<file path="config.mk">
export PLATFORM = asap7
export DESIGN_NAME = ap_op_sequencer
export DESIGN_NICKNAME = d
export VERILOG_FILES = /design/src/rtl/ap_seq_pkg.sv /design/src/rtl/ap_pass_rom.sv /design/src/rtl/ap_op_sequencer.sv
export SDC_FILE = /design/constraint.sdc
export NUM_CORES = 1
export LEC_CHECK = 0
export BUFFER_PORTS_ARGS = -buffer_cell BUFx2_ASAP7_75t_R
export CORE_AREA = 1.5 1.5 11.7 11.9
export CORNER = WC
export DETAILED_ROUTE_END_ITERATION = 10
export DIE_AREA = 0 0 13.2 13.4
export PLACE_DENSITY_LB_ADDON = 0.3
export SYNTH_ARGS = -nofsm -noshare
export SYNTH_HDL_FRONTEND = slang
export SYNTH_SLANG_ARGS = --single-unit
</file>
<file path="constraint.sdc">
# times in ps, capacitances in fF
create_clock -name CLK100MHZ -period 400 [get_ports CLK100MHZ]
set_input_delay 20 -clock CLK100MHZ [delete_from_list [all_inputs] [get_ports CLK100MHZ]]
set_output_delay 20 -clock CLK100MHZ [all_outputs]
set_load 10 [all_outputs]
</file>
<file path="src/rtl/ap_seq_pkg.sv">
// Shared op encodings, FSM state codes and pass-table types for the AP op sequencer.
// Pure definitions, no latency; no flow control.
package ap_seq_pkg;

  localparam logic [1:0] OP_AND = 2'd0;
  localparam logic [1:0] OP_OR  = 2'd1;
  localparam logic [1:0] OP_XOR = 2'd2;
  localparam logic [1:0] OP_ADD = 2'd3;

  localparam logic [2:0] S_IDLE     = 3'd0;
  localparam logic [2:0] S_CLR_CMP  = 3'd1;
  localparam logic [2:0] S_CLR_WAIT = 3'd2;
  localparam logic [2:0] S_CLR_WR   = 3'd3;
  localparam logic [2:0] S_CMP      = 3'd4;
  localparam logic [2:0] S_WAIT     = 3'd5;
  localparam logic [2:0] S_WR       = 3'd6;
  localparam logic [2:0] S_DONE     = 3'd7;

  // One pass: key/mask bits for a_i, b_i, cr; write bits and enables for b_i and C.
  // c_at_bit selects C bit i (logic ops) versus the carry slot C[0] (ADD).
  typedef struct packed {
    logic ka, kb, kc;
    logic ma, mb, mc;
    logic wb, wc;
    logic web, wec;
    logic c_at_bit;
  } pass_ent_t;

  function automatic logic [2:0] num_passes(input logic [1:0] op);
    case (op)
      OP_AND:  return 3'd1;
      OP_OR:   return 3'd3;
      OP_XOR:  return 3'd2;
      default: return 3'd4;
    endcase
  endfunction

endpackage

</file>
<file path="src/rtl/ap_pass_rom.sv">
// Pass table: (op, pass, bit) -> CAM key/mask and write vectors, shifted to bit i.
// Combinational, zero latency; no flow control.
module ap_pass_rom
  import ap_seq_pkg::*;
#(
  parameter int WORD_SIZE = 8,
  parameter int CW        = $clog2(WORD_SIZE) + 1
) (
  input  logic [1:0]           op,
  input  logic [1:0]           pass_cnt,
  input  logic [CW-1:0]        bit_cnt,
  output logic [WORD_SIZE-1:0] key_a,
  output logic [WORD_SIZE-1:0] key_b,
  output logic [WORD_SIZE-1:0] key_c,
  output logic [WORD_SIZE-1:0] mask_a,
  output logic [WORD_SIZE-1:0] mask_b,
  output logic [WORD_SIZE-1:0] mask_c,
  output logic [WORD_SIZE-1:0] wr_val_b,
  output logic [WORD_SIZE-1:0] wr_val_c,
  output logic [WORD_SIZE-1:0] wr_mask_b,
  output logic [WORD_SIZE-1:0] wr_mask_c
);

  pass_ent_t             e;
  logic [2:0]            pat;
  logic [WORD_SIZE-1:0]  bit_sel;
  logic [WORD_SIZE-1:0]  c_sel;

  always_comb begin
    e   = '0;
    pat = 3'b000;
    e.ma = 1'b1;
    e.mb = 1'b1;
    if (op == OP_ADD) begin
      e.mc  = 1'b1;
      e.web = 1'b1;
      e.wec = 1'b1;
      // Ordered so a row rewritten by one pass never matches a later pass of the same bit.
      case (pass_cnt)
        2'd0:    begin pat = 3'b001; e.wb = 1'b1; e.wc = 1'b0; end
        2'd1:    begin pat = 3'b011; e.wb = 1'b0; e.wc = 1'b1; end
        2'd2:    begin pat = 3'b110; e.wb = 1'b0; e.wc = 1'b1; end
        default: begin pat = 3'b100; e.wb = 1'b1; e.wc = 1'b0; end
      endcase
    end else begin
      e.wc       = 1'b1;
      e.wec      = 1'b1;
      e.c_at_bit = 1'b1;
      case (op)
        OP_AND:  pat = 3'b110;
        OP_OR:   pat = (pass_cnt == 2'd0) ? 3'b010 : (pass_cnt == 2'd1) ? 3'b100 : 3'b110;
        default: pat = (pass_cnt == 2'd0) ? 3'b010 : 3'b100;
      endcase
    end
    e.ka = pat[2];
    e.kb = pat[1];
    e.kc = pat[0];
  end

  assign bit_sel = WORD_SIZE'(1) << bit_cnt;
  assign c_sel   = e.c_at_bit ? bit_sel : WORD_SIZE'(1);

  assign key_a     = e.ka  ? bit_sel : '0;
  assign key_b     = e.kb  ? bit_sel : '0;
  assign key_c     = e.kc  ? c_sel   : '0;
  assign mask_a    = e.ma  ? bit_sel : '0;
  assign mask_b    = e.mb  ? bit_sel : '0;
  assign mask_c    = e.mc  ? c_sel   : '0;
  assign wr_val_b  = e.wb  ? bit_sel : '0;
  assign wr_mask_b = e.web ? bit_sel : '0;
  assign wr_val_c  = e.wc  ? c_sel   : '0;
  assign wr_mask_c = e.wec ? c_sel   : '0;

endmodule

</file>
<file path="src/rtl/ap_op_sequencer.sv">
// Bit-serial AND/OR/XOR/ADD sequencer over CAM columns A/B/C; (1+P*W)*(CMP_LAT+2)+1 cycles.
// No backpressure: start ignored while busy, abort returns to IDLE on the next edge.
module ap_op_sequencer
  import ap_seq_pkg::*;
#(
  parameter int WORD_SIZE = 8,
  parameter int CMP_LAT   = 1
) (
  input  logic                 CLK100MHZ,
  input  logic                 rst_n,
  input  logic                 start,
  input  logic [1:0]           op,
  input  logic                 abort,
  input  logic                 irq_clr,
  output logic                 busy,
  output logic                 done,
  output logic                 irq,
  output logic                 cmp_en,
  output logic [WORD_SIZE-1:0] key_a,
  output logic [WORD_SIZE-1:0] key_b,
  output logic [WORD_SIZE-1:0] key_c,
  output logic [WORD_SIZE-1:0] mask_a,
  output logic [WORD_SIZE-1:0] mask_b,
  output logic [WORD_SIZE-1:0] mask_c,
  output logic                 wr_en,
  output logic [WORD_SIZE-1:0] wr_val_b,
  output logic [WORD_SIZE-1:0] wr_val_c,
  output logic [WORD_SIZE-1:0] wr_mask_b,
  output logic [WORD_SIZE-1:0] wr_mask_c
);

  localparam int CW = $clog2(WORD_SIZE) + 1;
  localparam int LW = (CMP_LAT > 1) ? $clog2(CMP_LAT) : 1;

  logic [2:0]             state, state_nx;
  logic [1:0]             op_q, pass_cnt;
  logic [CW-1:0]          bit_cnt;
  logic [LW-1:0]          lat_cnt;
  logic                   irq_q;
  logic                   last_pass, last_bit, lat_done, in_wait;
  logic [6*WORD_SIZE-1:0] keys_q, keys_rom, keys;
  logic [WORD_SIZE-1:0]   r_key_a, r_key_b, r_key_c, r_mask_a, r_mask_b, r_mask_c;
  logic [WORD_SIZE-1:0]   r_wr_val_b, r_wr_val_c, r_wr_mask_b, r_wr_mask_c;

  ap_pass_rom #(.WORD_SIZE(WORD_SIZE), .CW(CW)) u_rom (
    .op        (op_q),
    .pass_cnt  (pass_cnt),
    .bit_cnt   (bit_cnt),
    .key_a     (r_key_a),
    .key_b     (r_key_b),
    .key_c     (r_key_c),
    .mask_a    (r_mask_a),
    .mask_b    (r_mask_b),
    .mask_c    (r_mask_c),
    .wr_val_b  (r_wr_val_b),
    .wr_val_c  (r_wr_val_c),
    .wr_mask_b (r_wr_mask_b),
    .wr_mask_c (r_wr_mask_c)
  );

  assign last_pass = ({1'b0, pass_cnt} == num_passes(op_q) - 3'd1);
  assign last_bit  = (bit_cnt == CW'(WORD_SIZE - 1));
  assign lat_done  = (lat_cnt == LW'(CMP_LAT - 1));
  assign in_wait   = (state == S_CLR_WAIT) || (state == S_WAIT);

  always_comb begin
    state_nx = state;
    case (state)
      S_IDLE:     if (start) state_nx = S_CLR_CMP;
      S_CLR_CMP:  state_nx = S_CLR_WAIT;
      S_CLR_WAIT: if (lat_done) state_nx = S_CLR_WR;
      S_CLR_WR:   state_nx = S_CMP;
      S_CMP:      state_nx = S_WAIT;
      S_WAIT:     if (lat_done) state_nx = S_WR;
      S_WR:       state_nx = (last_pass && last_bit) ? S_DONE : S_CMP;
      default:    state_nx = S_IDLE;
    endcase
    if (abort) state_nx = S_IDLE;
  end

  always_ff @(posedge CLK100MHZ or negedge rst_n) begin
    if (!rst_n) begin
      state    <= S_IDLE;
      op_q     <= '0;
      pass_cnt <= '0;
      bit_cnt  <= '0;
      lat_cnt  <= '0;
      irq_q    <= 1'b0;
      keys_q   <= '0;
    end else begin
      state <= state_nx;
      if (state == S_IDLE && start) op_q <= op;
      // Restarts from zero whenever a wait state is entered fresh, including after abort.
      lat_cnt <= (in_wait && state_nx == state) ? lat_cnt + LW'(1) : '0;
      if (state == S_CLR_WR) begin
        pass_cnt <= '0;
        bit_cnt  <= '0;
      end else if (state == S_WR) begin
        if (last_pass) begin
          pass_cnt <= '0;
          bit_cnt  <= bit_cnt + CW'(1);
        end else begin
          pass_cnt <= pass_cnt + 2'd1;
        end
      end
      if (cmp_en) keys_q <= keys;
      if (state == S_DONE) irq_q <= 1'b1;
      else if (irq_clr)    irq_q <= 1'b0;
    end
  end

  assign keys_rom = {r_key_a, r_key_b, r_key_c, r_mask_a, r_mask_b, r_mask_c};

  always_comb begin
    keys = keys_q;
    if (state == S_CMP)          keys = keys_rom;
    else if (state == S_CLR_CMP) keys = '0;
  end

  assign {key_a, key_b, key_c, mask_a, mask_b, mask_c} = keys;

  assign busy      = (state != S_IDLE);
  assign done      = (state == S_DONE);
  assign irq       = irq_q | done;
  assign cmp_en    = (state == S_CMP) || (state == S_CLR_CMP);
  assign wr_en     = (state == S_WR) || (state == S_CLR_WR);
  assign wr_val_b  = (state == S_WR) ? r_wr_val_b  : '0;
  assign wr_mask_b = (state == S_WR) ? r_wr_mask_b : '0;
  assign wr_val_c  = (state == S_WR) ? r_wr_val_c  : '0;
  assign wr_mask_c = (state == S_WR) ? r_wr_mask_c : ((state == S_CLR_WR) ? '1 : '0);

endmodule

</file>
<file path="asap7_excerpts/config.mk">
# Some lines of asap7/config.mk
# A value set with ?= is a default, which the design's own settings replace.
export DONT_USE_CELLS          = *x1p*_ASAP7* *xp*_ASAP7*
export DONT_USE_CELLS          += SDF* ICG*
export IO_PLACER_H             ?= M4
export IO_PLACER_V             ?= M5
export MIN_ROUTING_LAYER       ?= M2
export MIN_CLK_ROUTING_LAYER   ?= M4
export MAX_ROUTING_LAYER       ?= M7
</file>
<file path="asap7_excerpts/tech.lef">
# Some lines of asap7/lef/asap7_tech_1x_201209.lef
LAYER M2
  TYPE ROUTING ;
  DIRECTION HORIZONTAL ;
  WIDTH 0.018 ;
  PITCH 0.045 0.036 ;
END M2
LAYER M3
  TYPE ROUTING ;
  DIRECTION VERTICAL ;
  PITCH 0.036 ;
  WIDTH 0.018 ;
END M3
LAYER M4
  TYPE ROUTING ;
  DIRECTION HORIZONTAL ;
  PITCH 0.048 ;
  WIDTH 0.024 ;
END M4
LAYER M5
  TYPE ROUTING ;
  DIRECTION VERTICAL ;
  PITCH 0.048 ;
  WIDTH 0.024 ;
END M5
LAYER M6
  TYPE ROUTING ;
  DIRECTION HORIZONTAL ;
  PITCH 0.064 ;
  WIDTH 0.032 ;
END M6
LAYER M7
  TYPE ROUTING ;
  DIRECTION VERTICAL ;
  PITCH 0.064 ;
  WIDTH 0.032 ;
  TYPE ROUTING ;
  DIRECTION VERTICAL ;
END M7
# Some lines of asap7/lef/asap7sc7p5t_28_R_1x_220121a.lef
SITE asap7sc7p5t
  CLASS CORE ;
  SIZE 0.054 BY 0.270 ;
END asap7sc7p5t
</file>
<file path="asap7_excerpts/setRC.tcl">
# Some lines of asap7/setRC.tcl
# Resistance in kohm and capacitance in fF, per um of wire. Final timing uses extracted values instead.
set_layer_rc -layer M2 -resistance 4.62311E-02 -capacitance 1.84542E-01
set_layer_rc -layer M3 -resistance 3.63251E-02 -capacitance 1.53955E-01
set_layer_rc -layer M4 -resistance 2.03083E-02 -capacitance 1.89434E-01
set_layer_rc -layer M5 -resistance 1.93005E-02 -capacitance 1.71593E-01
set_layer_rc -layer M6 -resistance 1.18619E-02 -capacitance 1.76146E-01
set_layer_rc -layer M7 -resistance 1.25311E-02 -capacitance 1.47030E-01
set_wire_rc -signal -resistance 3.23151E-02 -capacitance 1.73323E-01
set_wire_rc -clock -resistance 5.13971E-02 -capacitance 1.44549E-01
</file>
<file path="asap7_excerpts/cells.lib">
/* An excerpt, not the whole library; the values are those that the flow read. Cells: for some kinds
   of gate, the type with the most total area after synthesis. It also covers part of the worst
   setup path after synthesis. Some of that path's arcs have their delay table, with only the index
   points near the path's slews and loads. The other tables are samples, cut to their first index
   points. Units and nominal conditions, the same in each file, are given once. Everything else is
   left out. */
/* asap7/lib/NLDM/asap7sc7p5t_INVBUF_RVT_SS_nldm_220122.lib.gz */
library (asap7sc7p5t_INVBUF_RVT_SS_nldm_211120) {
  delay_model : table_lookup;
  capacitive_load_unit (1,ff);
  leakage_power_unit : "1pW";
  time_unit : "1ps";
  voltage_unit : "1V";
  nom_temperature : 100;
  nom_voltage : 0.63;
  operating_conditions (PVT_0P63V_100C) {
    process : 1;
    temperature : 100;
    voltage : 0.63;
  }
  lu_table_template (delay_template_7x7_x1) {
    variable_1 : input_net_transition;
    variable_2 : total_output_net_capacitance;
  }
  cell (INVx1_ASAP7_75t_R) {
    area : 0.04374;
    pin (Y) {
      direction : output;
      function : "!A";
      timing () {
        related_pin : "A";
        timing_sense : negative_unate;
        timing_type : combinational;
        cell_rise (delay_template_7x7_x1) {
          index_1 ("40, 80");
          index_2 ("1.44, 2.88, 5.76");
          values ( \
            "26.8262, 36.9058, 55.3468", \
            "36.0015, 49.924, 70.5385" \
          );
        }
      }
    }
    pin (A) {
      direction : input;
      capacitance : 0.578766;
      rise_capacitance : 0.578766;
      fall_capacitance : 0.578112;
    }
  }
}
/* asap7/lib/NLDM/asap7sc7p5t_OA_RVT_SS_nldm_211120.lib.gz */
library (asap7sc7p5t_OA_RVT_SS_nldm_211120) {
  power_lut_template (power_template_7x7_x1) {
    variable_1 : input_transition_time;
    variable_2 : total_output_net_capacitance;
  }
  cell (OAI21x1_ASAP7_75t_R) {
    area : 0.11664;
    leakage_power () {
      value : 1909.21;
    }
    pin (Y) {
      direction : output;
      function : "(!A1 * !A2) + (!B)";
      internal_power () {
        related_pin : "B";
        when : "(!A1 * A2)";
        rise_power (power_template_7x7_x1) {
          index_1 ("5, 10, 20");
          index_2 ("0.72, 1.44");
          values ( \
            "0.260313, 0.26357", \
            "0.255686, 0.258936", \
            "0.249446, 0.253824" \
          );
        }
      }
    }
    pin (A1) {
      direction : input;
      capacitance : 1.02824;
      rise_capacitance : 1.02824;
      fall_capacitance : 1.01848;
    }
    pin (A2) {
      direction : input;
      capacitance : 0.874367;
      rise_capacitance : 0.874367;
      fall_capacitance : 0.872499;
    }
    pin (B) {
      direction : input;
      capacitance : 1.16756;
      rise_capacitance : 1.16664;
      fall_capacitance : 1.16756;
    }
  }
}
/* asap7/lib/NLDM/asap7sc7p5t_SEQ_RVT_SS_nldm_220123.lib */
library (asap7sc7p5t_SEQ_RVT_SS_nldm_220123) {
  lu_table_template (delay_template_7x7) {
    variable_1 : input_net_transition;
    variable_2 : total_output_net_capacitance;
  }
  power_lut_template (passive_power_template_7x1) {
    variable_1 : input_transition_time;
  }
  cell (DFFASRHQNx1_ASAP7_75t_R) {
    area : 0.37908;
    leakage_power () {
      value : 4004.39;
    }
    pin (QN) {
      direction : output;
      function : "IQN";
      timing () {
        related_pin : "CLK";
        timing_sense : non_unate;
        timing_type : rising_edge;
        cell_fall (delay_template_7x7) {
          index_1 ("5, 10");
          index_2 ("2.88, 5.76");
          values ( \
            "103.894, 124.444", \
            "105.75, 126.286" \
          );
        }
      }
    }
    pin (CLK) {
      direction : input;
      capacitance : 0.433982;
      rise_capacitance : 0.433982;
      fall_capacitance : 0.433396;
      internal_power () {
        when : "(!D * !RESETN * !SETN * !QN)";
        rise_power (passive_power_template_7x1) {
          index_1 ("5, 10");
          values ( \
            "0.212268, 0.210696" \
          );
        }
      }
    }
    pin (D) {
      direction : input;
      capacitance : 0.527811;
      rise_capacitance : 0.527811;
      fall_capacitance : 0.521693;
    }
    pin (RESETN) {
      direction : input;
      capacitance : 0.704025;
      rise_capacitance : 0.704025;
      fall_capacitance : 0.701066;
    }
    pin (SETN) {
      direction : input;
      capacitance : 1.02641;
      rise_capacitance : 1.02641;
      fall_capacitance : 1.0259;
    }
    ff (IQN,IQNN) {
      clear : "!SETN";
      clocked_on : "CLK";
      next_state : "!D";
      preset : "!RESETN";
    }
  }
}
/* asap7/lib/NLDM/asap7sc7p5t_SIMPLE_RVT_SS_nldm_211120.lib.gz */
library (asap7sc7p5t_SIMPLE_RVT_SS_nldm_211120) {
  lu_table_template (delay_template_7x7_x1) {
    variable_1 : input_net_transition;
    variable_2 : total_output_net_capacitance;
  }
  cell (AND4x1_ASAP7_75t_R) {
    area : 0.10206;
    pin (Y) {
      direction : output;
      function : "(A * B * C * D)";
      timing () {
        related_pin : "A";
        timing_sense : positive_unate;
        timing_type : combinational;
        cell_rise (delay_template_7x7_x1) {
          index_1 ("40, 80, 160");
          index_2 ("2.88, 5.76");
          values ( \
            "65.6762, 85.3369", \
            "75.8849, 95.6346", \
            "90.3428, 110.187" \
          );
        }
      }
    }
    pin (A) {
      direction : input;
      capacitance : 0.553061;
      rise_capacitance : 0.552403;
      fall_capacitance : 0.553061;
    }
    pin (B) {
      direction : input;
      capacitance : 0.510941;
      rise_capacitance : 0.510941;
      fall_capacitance : 0.502132;
    }
    pin (C) {
      direction : input;
      capacitance : 0.507309;
      rise_capacitance : 0.507309;
      fall_capacitance : 0.496968;
    }
    pin (D) {
      direction : input;
      capacitance : 0.526481;
      rise_capacitance : 0.526481;
      fall_capacitance : 0.514802;
    }
  }
  cell (NOR2x1_ASAP7_75t_R) {
    area : 0.08748;
    leakage_power () {
      value : 1352.53;
    }
    pin (Y) {
      direction : output;
      function : "(!A * !B)";
    }
    pin (A) {
      direction : input;
      capacitance : 0.940205;
      rise_capacitance : 0.913092;
      fall_capacitance : 0.940205;
    }
    pin (B) {
      direction : input;
      capacitance : 0.955654;
      rise_capacitance : 0.955654;
      fall_capacitance : 0.953931;
    }
  }
  cell (OR2x2_ASAP7_75t_R) {
    area : 0.08748;
    pin (Y) {
      direction : output;
      function : "(A) + (B)";
      timing () {
        related_pin : "B";
        timing_sense : positive_unate;
        timing_type : combinational;
        cell_rise (delay_template_7x7_x1) {
          index_1 ("80, 160");
          index_2 ("5.76, 11.52, 23.04");
          values ( \
            "63.707, 82.4349, 119.247", \
            "79.1139, 97.7173, 134.68" \
          );
        }
      }
    }
    pin (A) {
      direction : input;
      capacitance : 0.473034;
      rise_capacitance : 0.464643;
      fall_capacitance : 0.473034;
    }
    pin (B) {
      direction : input;
      capacitance : 0.486821;
      rise_capacitance : 0.486821;
      fall_capacitance : 0.485815;
    }
  }
}
</file>
## Use of the excerpt's cells after synthesis

Cells by type:

| cell type | count | area of all instances (µm²) |
|---|---|---|
| DFFASRHQNx1 | 60 | 22.745 |
| OAI21x1 | 34 | 3.966 |
| NOR2x1 | 34 | 2.974 |
| OR2x2 | 11 | 0.962 |
| INVx1 | 20 | 0.875 |
| AND4x1 | 8 | 0.816 |
| other types (28) | 179 | 18.487 |
| total | 346 | 50.826 |

## Cell delays on the worst setup path before layout

No wires, ideal clock.

| start of the path | value |
|---|---|
| kind | register to output |
| launch clock arrival | 0.0 ps |

Arcs:

| cell type | timing arc | edges | slew at the input (ps) | fanout | load capacitance (fF) | arc delay (ps) | arrival at the output (ps) |
|---|---|---|---|---|---|---|---|
| DFFASRHQNx1 | CLK->QN | rise->fall | 0.0 | 7 | 4.21 | 111.5 | 111.5 |
| INVx1 | A->Y | fall->rise | 72.6 | 5 | 3.15 | 49.4 | 160.9 |
| AND4x1 | A->Y | rise->rise | 61.4 | 5 | 2.88 | 71.2 | 232.1 |
| AND3x1 | B->Y | rise->rise | 53.5 | 2 | 10.49 | 110.3 | 342.4 |
| OR2x2 | B->Y | rise->rise | 154.6 | 1 | 10.00 | 91.8 | 434.2 |

| end of the path | value |
|---|---|
| data arrival time | 434.2 ps |
| data required time | 380.0 ps |
| setup slack | -54.2 ps |

==> results.ini <==
[sta]
fin_setup_tns_ps=-6392
period_needed_ps=494
slew_headroom=0.220
setup_viol=92
tightestPinTransition_ps=250
rsz0062_at_grt=yes
period_share=1.24
hold_viol=0
timing.final.ws_setup_ps=-94.3
max_freq_ghz=2.02
skew_ps=9.93
slew_violations=0

[placed_design]
dp_hpwl_um=908
io_buffers=91
postPlaceCellArea_um2=62.6
gp_congestion=0.549
post-place-cells=571
pre_cts_ws_ps=-3.68

[logic_synthesis]
ys_seq_area_frac=0.448
synth-simple-area-share=0.224
async_reset_ff_frac=1.00
synth_area_leaders=DFFASRHQNx1 (45%), OAI21x1 (7.8%), NOR2x1 (5.9%)
ys_top_cells_by_count=DFFASRHQNx1 (60), NOR2x1 (34), OAI21x1 (34), AND3x1 (23), AO32x1 (22)
synth_warnings=1
synth_top_area_cell=DFFASRHQNx1
synth.ff_latch_count=60
synth_cells=346
ys_types=34
synthFlopType=DFFASRHQNx1
synth_area_um2=50.8
synth_comb_area_leader=simple AND/OR/NAND/NOR gates
synth_compound_area_frac=0.205
synth_top_area_frac=0.448
postSynthAreaPerCell_um2=0.147
synth-adder-area-share=0
synth_xor_xnor_area_share=0.0126
synth_most_common_cell=DFFASRHQNx1

[grt]
grt_pass1_wl_um=2040
grt_pass1_vias=3873
grt_overflow=0
grt_max_degree=37
track_usage=0.0880

[clocking]
root_buffer=BUFx2
cts_buffers=9
clk_latency_ps=96
clkTransAtPathRegs_ps=50
clockBufferDepth=2
cts-htree-levels=3
tritoncts=built
cts_sinks=60

[floorplanning]
die-height_um=13.4
die_w_um=13.2
start_util=0.488
row_count=38
dieArea_um2=177
design.core.area_um2=104
io_pins=92

[power_and_ir_drop]
ir_worst_vdd_mv=2.03
p_int_w=0.000179
p_leak_nw=1700
pwr-share-clk=0.320
p_comb_frac=0.395
power_w=0.000304
p_per_area_nw_per_um2=3650
p_sw_w=0.000123
power_frac_seq=0.286
switching_share=0.405

[final_layout]
seq_area_um2=22.7
drive_gt1_frac=0.528
antennaDiodeCount=0
area_growth_pct=63.7
num-fill-cells=402
nets=586
multi_input_area_um2=26.0
design_area_um2=83.2
final_cell_count_no_fill=659

[worst_setup_path]
critPathCaptureType=output port
crit_slowest_cell=DFFASRHQNx1
worstPathArrival_ps=474
worstSetupPathType=flip-flop to output port
critPathMaxStageDelay_ps=115
critPathRequiredTime_ps=380
start_kind=flip-flop
path_cells=BUFx3 > XOR2x2 > NAND2x2 > INVx5 > BUFx12f > OAI22x1 > BUFx6f
crit_fanout=14

[status]
violations=setup timing
status=finished with violations

[drt]
dr.pass1.iters=4
drtIter0Drc=103
antenna_left=0
route.vias.total=4360
drt-total-wl_um=1400
via_per_inst=6.62
route.detailed.drc=0
routedWlPerCell_um=2.13

[flow_run]
cap_violations=0

[worst_hold_path]
min_path_type=input pin to async pin

-- cells in the final DEF (no fill, tap or decap), drive strengths merged --
cell / n
AND4: 8
XNOR2: 2
OR5: 1
XOR2: 2
OAI21: 34
AO32: 22
TIEHI: 60
AOI21: 1
AO21: 5
DFFASRHQN: 60
BUF: 221
AO221: 1
NOR2: 37
OR4: 1
OA21: 6
OR2: 11
INV: 26
AND5: 3
OAI22: 16
OA211: 2
NAND2: 15
AND2: 19
OR3: 5
AND3: 25
-- final timing paths --
kind                            startpoint          to  slack (ps)  cells after the start
worst max register to register    state[2]  keys_q[46]         -20                      8
min in group CLK100MHZ               start    state[0]          14                      4
worst max-delay path              state[2]    key_a[6]         -94                      7
max in group asynchronous            rst_n     op_q[1]         271                      5
worst min register to register  keys_q[23]  keys_q[23]          86                      1
worst min-delay path                 rst_n   keys_q[7]           5                      5
-- state kept, by name (all words and copies together) (netlist names) --
register / count
irq_q: 1
pass_cnt: 2
state: 3
keys_q: 48
bit_cnt: 4
op_q: 2
-- cells by family after synthesis --
| logic type | after synthesis |
|---|---|
| compound gates | 87 |
| other cells | 1 |
| xor+xnor | 4 |
| buf+inv | 71 |
| simple gates | 123 |
| flops | 60 |
-- power by group through the flow --
| stage | Sequential (W) | Clock [W] | Combinational [W] |
|---|---|---|---|
| after floorplan | 0.0000885 | 0 | 0.0000750 |
| after global placement | 0.0000896 | 0 | 0.0000851 |
| after detailed placement | 0.0000897 | 0 | 0.0000860 |
| after CTS | 0.0000866 | 0.0000963 | 0.000103 |
| after global routing | 0.0000870 | 0.000102 | 0.000124 |
| final | 0.0000867 | 0.0000970 | 0.000120 |
-- critical path, delay by kind of cell (launching register included) --
| kind | cells | cell delay (ps) |
|---|---|---|
| buffers and inverters | 4 | 155 |
| and+or+nand+nor | 1 | 31 |
| AOI/OAI and AO/OA | 1 | 26 |
| DFF | 1 | 115 |
| xor gates and xnor gates | 1 | 44 |
-- timing repair --
| item | in CTS | in global routing |
|---|---|---|
| gates resized for setup | 265 | 105 |
| setup buffers | 23 | 30 |
| cloned | 1 | 1 |
| endpoints found under the setup margin | 85 | 93 |
| hold buffers | 18 | 0 |
| pin swaps | 24 | 35 |
| hold endpoints to repair | 42 | 0 |
-- metrics by stage --
stage	util	hold WS, ps
after detailed placement	0.601	36.9
after CTS	0.729	7.98
after global routing	0.799	2.45
after global placement	0.601	36.2
after floorplan	-	-8.25
final	0.799	5.17
-- area by class of cell --
class / count / share of cell area
Tie cell: 60 / 0.0315
Sequential cell: 60 / 0.273
Clock inverter: 2 / 0.00228
Multi-Input combinational cell: 216 / 0.312
Timing Repair Buffer: 208 / 0.323
Tap cell: 76 / 0.0266
Clock buffer: 13 / 0.0158
Inverter: 24 / 0.0147
-- layer usage --
| metal | vias to the layer above | wire length [um] | GRT usage |
|---|---|---|---|
| M1 | 1587 | - | - |
| M2 | 2354 | 476 | 0.196 |
| M3 | 354 | 711 | 0.172 |
| M4 | 63 | 163 | 0.0338 |
| M5 | 2 | 46 | 0.0253 |
| M6 | 0 | 3 | 0.00520 |
| M7 | - | 0 | 0 |
Power figures use the tool's default switching activity.
